===== src/rtl/fetch_unit_pkg.sv =====
// Shared types for the fetch unit and its queue.
// Instruction/address paths, FSM states, queue entry.
package fetch_unit_pkg;

  typedef logic [31:0] InsnPath;
  typedef logic [31:0] InsnAddrPath;

  localparam InsnAddrPath INSN_PC_INC = 32'd4;

  typedef enum logic [1:0] {
    IDLE,
    REQ,
    WAIT,
    DRAIN
  } FetchState;

  typedef struct packed {
    InsnPath     insn;
    InsnAddrPath pc;
  } FetchQueueEntry;

endpackage


===== src/rtl/fetch_queue.sv =====
// Circular fetch FIFO with synchronous flush.
// Push and pop may coincide at any occupancy.
module fetch_queue
  import fetch_unit_pkg::*;
#(
  parameter int DEPTH = 4
) (
  input  logic                       clk,
  input  logic                       rst,
  input  logic                       push,
  input  FetchQueueEntry             pushEntry,
  input  logic                       pop,
  input  logic                       flush,
  output logic                       full,
  output logic                       empty,
  output logic [$clog2(DEPTH):0]     count,
  output FetchQueueEntry             head
);

  localparam int PW = $clog2(DEPTH);
  localparam logic [PW:0] FULL_CNT = (PW+1)'(DEPTH);

  FetchQueueEntry mem [DEPTH];
  logic [PW-1:0] headPtr;
  logic [PW-1:0] tailPtr;
  logic [PW:0]   cnt;
  logic          doPush;
  logic          doPop;

  assign full   = (cnt == FULL_CNT);
  assign empty  = (cnt == '0);
  assign count  = cnt;
  assign head   = mem[headPtr];
  assign doPop  = pop && !empty;
  assign doPush = push && (!full || doPop);

  // Pointers wrap naturally: depth is a power of two.
  always_ff @(posedge clk or posedge rst) begin
    if (rst) begin
      headPtr <= '0;
      tailPtr <= '0;
      cnt     <= '0;
      for (int i = 0; i < DEPTH; i++) begin
        mem[i] <= '0;
      end
    end else if (flush) begin
      headPtr <= '0;
      tailPtr <= '0;
      cnt     <= '0;
    end else begin
      if (doPush) begin
        mem[tailPtr] <= pushEntry;
        tailPtr      <= tailPtr + 1'b1;
      end
      if (doPop) begin
        headPtr <= headPtr + 1'b1;
      end
      cnt <= cnt + {{PW{1'b0}}, doPush}
                 - {{PW{1'b0}}, doPop};
    end
  end

endmodule


===== src/rtl/fetch_unit.sv =====
// Fetch unit: PC, one-outstanding imem handshake,
// redirect flush with stale-response drain.
module fetch_unit
  import fetch_unit_pkg::*;
#(
  parameter int          QUEUE_DEPTH = 4,
  parameter InsnAddrPath RESET_PC    = 32'h0
) (
  input  logic        clk,
  input  logic        rst,
  input  logic        brRedirect,
  input  logic [31:0] brTarget,
  output logic        imemReq,
  output logic [31:0] imemAddr,
  input  logic        imemGnt,
  input  logic        imemRspValid,
  input  logic [31:0] imemRspData,
  output logic        insnValid,
  output logic [31:0] insn,
  output logic [31:0] insnPC,
  input  logic        insnReady
);

  localparam int CW = $clog2(QUEUE_DEPTH) + 1;
  localparam logic [CW-1:0] DEPTH_CNT = CW'(QUEUE_DEPTH);

  FetchState      state;
  FetchState      stateNext;
  InsnAddrPath    pc;
  InsnAddrPath    pcNext;
  InsnAddrPath    reqPC;
  InsnAddrPath    reqPCNext;
  logic           hs;
  logic           push;
  logic           pop;
  logic           qFull;
  logic           qEmpty;
  logic [CW-1:0]  qCount;
  FetchQueueEntry qHead;
  FetchQueueEntry qIn;

  assign imemAddr  = pc;
  assign insnValid = !qEmpty;
  assign insn      = qHead.insn;
  assign insnPC    = qHead.pc;
  assign pop       = insnValid && insnReady && !brRedirect;
  assign qIn       = '{insn: imemRspData, pc: reqPC};

  fetch_queue #(
    .DEPTH(QUEUE_DEPTH)
  ) uQueue (
    .clk      (clk),
    .rst      (rst),
    .push     (push),
    .pushEntry(qIn),
    .pop      (pop),
    .flush    (brRedirect),
    .full     (qFull),
    .empty    (qEmpty),
    .count    (qCount),
    .head     (qHead)
  );

  // Next-state, request and enqueue decisions; redirect overrides.
  always_comb begin
    stateNext = state;
    pcNext    = pc;
    reqPCNext = reqPC;
    imemReq   = 1'b0;
    hs        = 1'b0;
    push      = 1'b0;
    unique case (state)
      IDLE: stateNext = REQ;
      REQ: begin
        imemReq = (qCount < DEPTH_CNT);
        hs      = imemReq && imemGnt;
        if (hs) begin
          reqPCNext = pc;
          pcNext    = pc + INSN_PC_INC;
          stateNext = WAIT;
        end
      end
      WAIT: begin
        if (imemRspValid) begin
          push      = !qFull;
          stateNext = REQ;
        end
      end
      DRAIN: begin
        if (imemRspValid) stateNext = REQ;
      end
      default: stateNext = IDLE;
    endcase
    if (brRedirect) begin
      pcNext = brTarget;
      push   = 1'b0;
      unique case (state)
        IDLE:    stateNext = REQ;
        REQ:     stateNext = hs ? DRAIN : REQ;
        WAIT:    stateNext = imemRspValid ? REQ : DRAIN;
        DRAIN:   stateNext = imemRspValid ? REQ : DRAIN;
        default: stateNext = IDLE;
      endcase
    end
  end

  // State, PC and in-flight request PC registers.
  always_ff @(posedge clk or posedge rst) begin
    if (rst) begin
      state <= IDLE;
      pc    <= RESET_PC;
      reqPC <= RESET_PC;
    end else begin
      state <= stateNext;
      pc    <= pcNext;
      reqPC <= reqPCNext;
    end
  end

endmodule


===== config.mk =====
export PLATFORM = asap7
export DESIGN_NAME = fetch_unit
export DESIGN_NICKNAME = d
export VERILOG_FILES = /design/src/rtl/fetch_unit_pkg.sv /design/src/rtl/fetch_queue.sv /design/src/rtl/fetch_unit.sv
export SDC_FILE = /design/constraint.sdc
export NUM_CORES = 1
export LEC_CHECK = 0
export ABC_AREA = 0
export BUFFER_PORTS_ARGS = -buffer_cell BUFx2_ASAP7_75t_R
export CAP_MARGIN = 10
export CORE_UTILIZATION = 45
export CORNER = BC
export CTS_BUF_LIST = BUFx4_ASAP7_75t_R BUFx8_ASAP7_75t_R
export DETAILED_ROUTE_END_ITERATION = 12
export GPL_TIMING_DRIVEN = 0
export PLACE_DENSITY = 0.62
export SYNTH_ARGS = -nofsm -noshare
export SYNTH_HDL_FRONTEND = slang
export SYNTH_SLANG_ARGS = --single-unit

===== constraint.sdc =====
# times in ps, capacitances in fF
create_clock -name clk -period 1020 [get_ports clk]
set_clock_uncertainty 10 [all_clocks]
set_input_delay 153 -clock clk [delete_from_list [all_inputs] [get_ports clk]]
set_output_delay 153 -clock clk [all_outputs]
set_load 5 [all_outputs]

==> impl_metrics.ini <==
[outcome]
status = complete, no violations

[power_and_ir_drop]
power_after_layout_mw = 1.78
ir_drop_v = 0.00138
power.density_cell_area_nw_per_um2 = 6140
switching_share = 0.379
combPwrFrac = 0.424
p_leak_nw = 165
power_report.internal_total_mw = 1.10
power.clock.fraction = 0.233
power_frac_seq = 0.342
switching_power_uw = 673

[clocking]
cts.repair.resized = 0
clk-insertion-delay-late_ps = 65
clk_root_buffer_cell = BUFx8_ASAP7_75t_R
cts_tree = done
hold_buffers = 0
clock_transition_at_the_registers_of_the_reported_paths_ps = 11
post-cts-setup-buffer-count = 0
cts_max_level = 2
clock-sinks = 329
number_of_buffers_inserted_during_clock_tree_synthesis = 40
cts_max_path_buffers = 3

[synth]
mappedNetlistArea_um2 = 246
synth_fa_ha_area_frac = 0.000830
ys_ff_latch = 329
synth.distinct_cells = 31
yosys_warnings = 1
seq_area_frac_synth = 0.507
simple_gate_area_share_of_the_yosys_netlist = 0.187
postSynthCellCount = 1693
main_combinational_cell_family_by_area_after_synthesis = compound AO/OA/AOI/OAI gates
synthesis.area_per_instance_um2 = 0.145
synth-compound-area-share = 0.217
synth-xor-area-share = 0.0206

[floorplan]
die_area_um2 = 644
die-width_um = 25.4
io-pin-count = 168
fp.dieH_um = 25.4
coreArea_um2 = 542
floorplan.rows = 86
initial_cell_density_of_the_core = 0.454

[route]
ant_nets = 0
route.detailed.vias_per_inst = 7.15
drt_drc_violations_left = 0
routed-via-count = 17400
drtPass1Iterations = 4
drt-total-wl_um = 5810
first_iter_violations = 392
routedWlPerCell_um = 2.39

[finish]
design.final.nets = 2306
mostFrequentLayoutCells = DFFASRHQNx1_ASAP7_75t_R, TIEHIx1_ASAP7_75t_R, BUFx2_ASAP7_75t_R
postLayoutCoreUtil = 0.534
fraction_of_layout_instances_using_a_drive_strength_above_1 = 0.373
area_growth_syn_to_layout_pct = 17.6
fill_cells = 2972
insertedDiodeCount = 0

[hold_path]
whs_path_depth = 1
whs_endpoint = uQueue.mem[153]
hp-start = uQueue.mem[153]
worstHoldPathType = register to register

[critical_path]
critPathSlowestCell = DFFASRHQNx1_ASAP7_75t_R
r2r_cells = 7
crit_type = register to output pin
cell_family_contributing_the_most_delay_on_the_critical_path = buffers and inverters
setup.worst_path.end_class = output pin
crit_path_max_cell_delay_ps = 39
cell_with_the_most_instances_on_the_worst_path = BUFx2_ASAP7_75t_R
critPathRequiredTime_ps = 857
worstPathMaxFanout = 10
cp.arrival_ps = 268
reg2reg_to = uQueue.mem[57]
worstPathCellList = BUFx2, BUFx2, BUFx2, NAND2x1, OA211x2, AO21x1, BUFx2
worst_case_register_to_register_setup_slack_ps = 756
crit-reg2reg-launch = state[1]
cp_num_buf_inv = 4
critical_path.startpoint_type = register

[sta]
fin_tns_setup_ps = 0
finalCritPeriodShare = 0.423
slew_violations = 0
final_period_minus_worst_setup_slack_ps = 431
hold_slack_ps = 29.6
max_freq_mhz = 2320
report.final.hold_viol_count = 0
setup-violations-final = 0
rsz0062_at_grt = no
max_slew.worst_pin.slew_ps = 139
slew_headroom = 0.566

[grt]
first_global_vias = 15700
wire_length_of_the_first_global_routing_pass_um = 8850
grt_overflow_total = 0
grt.total_usage = 0.109
grt_max_degree = 62

[placement]
finalWeightedCongestion = 0.556
detailed_place_hpwl_um = 4160
port_buffers = 166

[flow_run]
max-cap-violations = 0
[worst reg2reg max path: stages (launching register included)]
cell and delay, ps:
DFFASRHQNx1_ASAP7_75t_R 55, OR2x2_ASAP7_75t_R 28, AOI211x1_ASAP7_75t_R 37, AND3x1_ASAP7_75t_R 25, BUFx2_ASAP7_75t_R 20, BUFx4f_ASAP7_75t_R 25, BUFx3_ASAP7_75t_R 26, OA21x2_ASAP7_75t_R 24
[metrics by stage]
| step | instance area, um2 | instances | setup slack [ps] |
|---|---|---|---|
| 6_report | 289 | 2429 | 589 |
| 5_1_grt | 289 | 2429 | 580 |
| 4_1_cts | 289 | 2429 | 587 |
| 3_5_place_dp | 279 | 2365 | 652 |
| 3_3_place_gp | 277 | 2359 | 14.9 |
| 2_1_floorplan | 260 | 2021 | 228 |
[worst max path at each step]
stage,startpoint,end,cells after the start
final,uQueue.headPtr[0],insnPC[28],7
after global routing,uQueue.headPtr[0],insnPC[28],7
after CTS,uQueue.headPtr[0],insnPC[28],7
after detailed placement,brRedirect,uQueue.mem[244],8
after global placement,rst,uQueue.mem[247],2
after floorplan,rst,imemAddr[0],1
[power by group through the flow]
stage	Clock [mW]	Combinational (mW)	Sequential [mW]
after floorplan	0	0.586	0.616
after global placement	0	0.750	0.635
after detailed placement	0	0.757	0.616
after CTS	0.418	0.759	0.608
after global routing	0.434	0.785	0.614
final	0.414	0.754	0.608
[flip-flops by register name (all words and copies together), names as in the netlist]
register and cells:
state 2, uQueue.tailPtr 2, uQueue.headPtr 2, uQueue.mem 256
uQueue.count 3, reqPC 32, imemAddr 32
[Yosys cell counts (all sizes together)]
cell type,number,area (um2)
AND2,99,8.66
AND3,12,1.06
AND4,1,0.102
AO21,162,14.2
AO211,1,0.233
AO22,1,0.131
AOI21,64,7.46
AOI211,1,0.175
AOI22,1,0.146
BUF,118,9.03
DFFASRHQN,329,125
FA,1,0.204
INV,170,7.44
NAND2,229,20.0
NAND3,1,0.160
NOR2,66,5.77
OA21,225,23.0
OA211,64,7.46
OAI21,6,0.700
OR2,70,6.12
OR3,19,1.66
OR4,12,1.27
OR5,9,1.05
TIEHI,1,0.0437
XNOR2,31,5.07
[layer usage]
| layer | up-vias | global-route usage | wire length [um] |
|---|---|---|---|
| M7 | - | 0 | 0 |
| M6 | 0 | 0 | 0 |
| M5 | 0 | 0.0214 | 130 |
| M4 | 133 | 0.0235 | 529 |
| M3 | 986 | 0.222 | 2860 |
| M2 | 10000 | 0.263 | 2290 |
| M1 | 6227 | - | - |
[logic make-up (layout without fill, tap and decap cells)]
kind of cell    after synthesis  count (layout)
compound gates              525             525
xor+xnor                     31              31
buf+inv                     288             524
fa+ha+maj                     1               1
other cells                   1             329
simple gates                518             518
flops                       329             329
[final cells by class]
class | instances | area [um2] | area share
Sequential cell | 329 | 125 | 0.431
Multi-Input combinational cell | 1075 | 105 | 0.362
Tie cell | 329 | 14.4 | 0.0498
Timing Repair Buffer | 172 | 14.0 | 0.0485
Clock buffer | 61 | 9.65 | 0.0334
Buffer | 118 | 9.03 | 0.0312
Inverter | 170 | 7.46 | 0.0258
Tap cell | 172 | 5.02 | 0.0173
Clock inverter | 3 | 0.204 | 0.000706
Note: power is estimated with default switching activity, not from simulation.
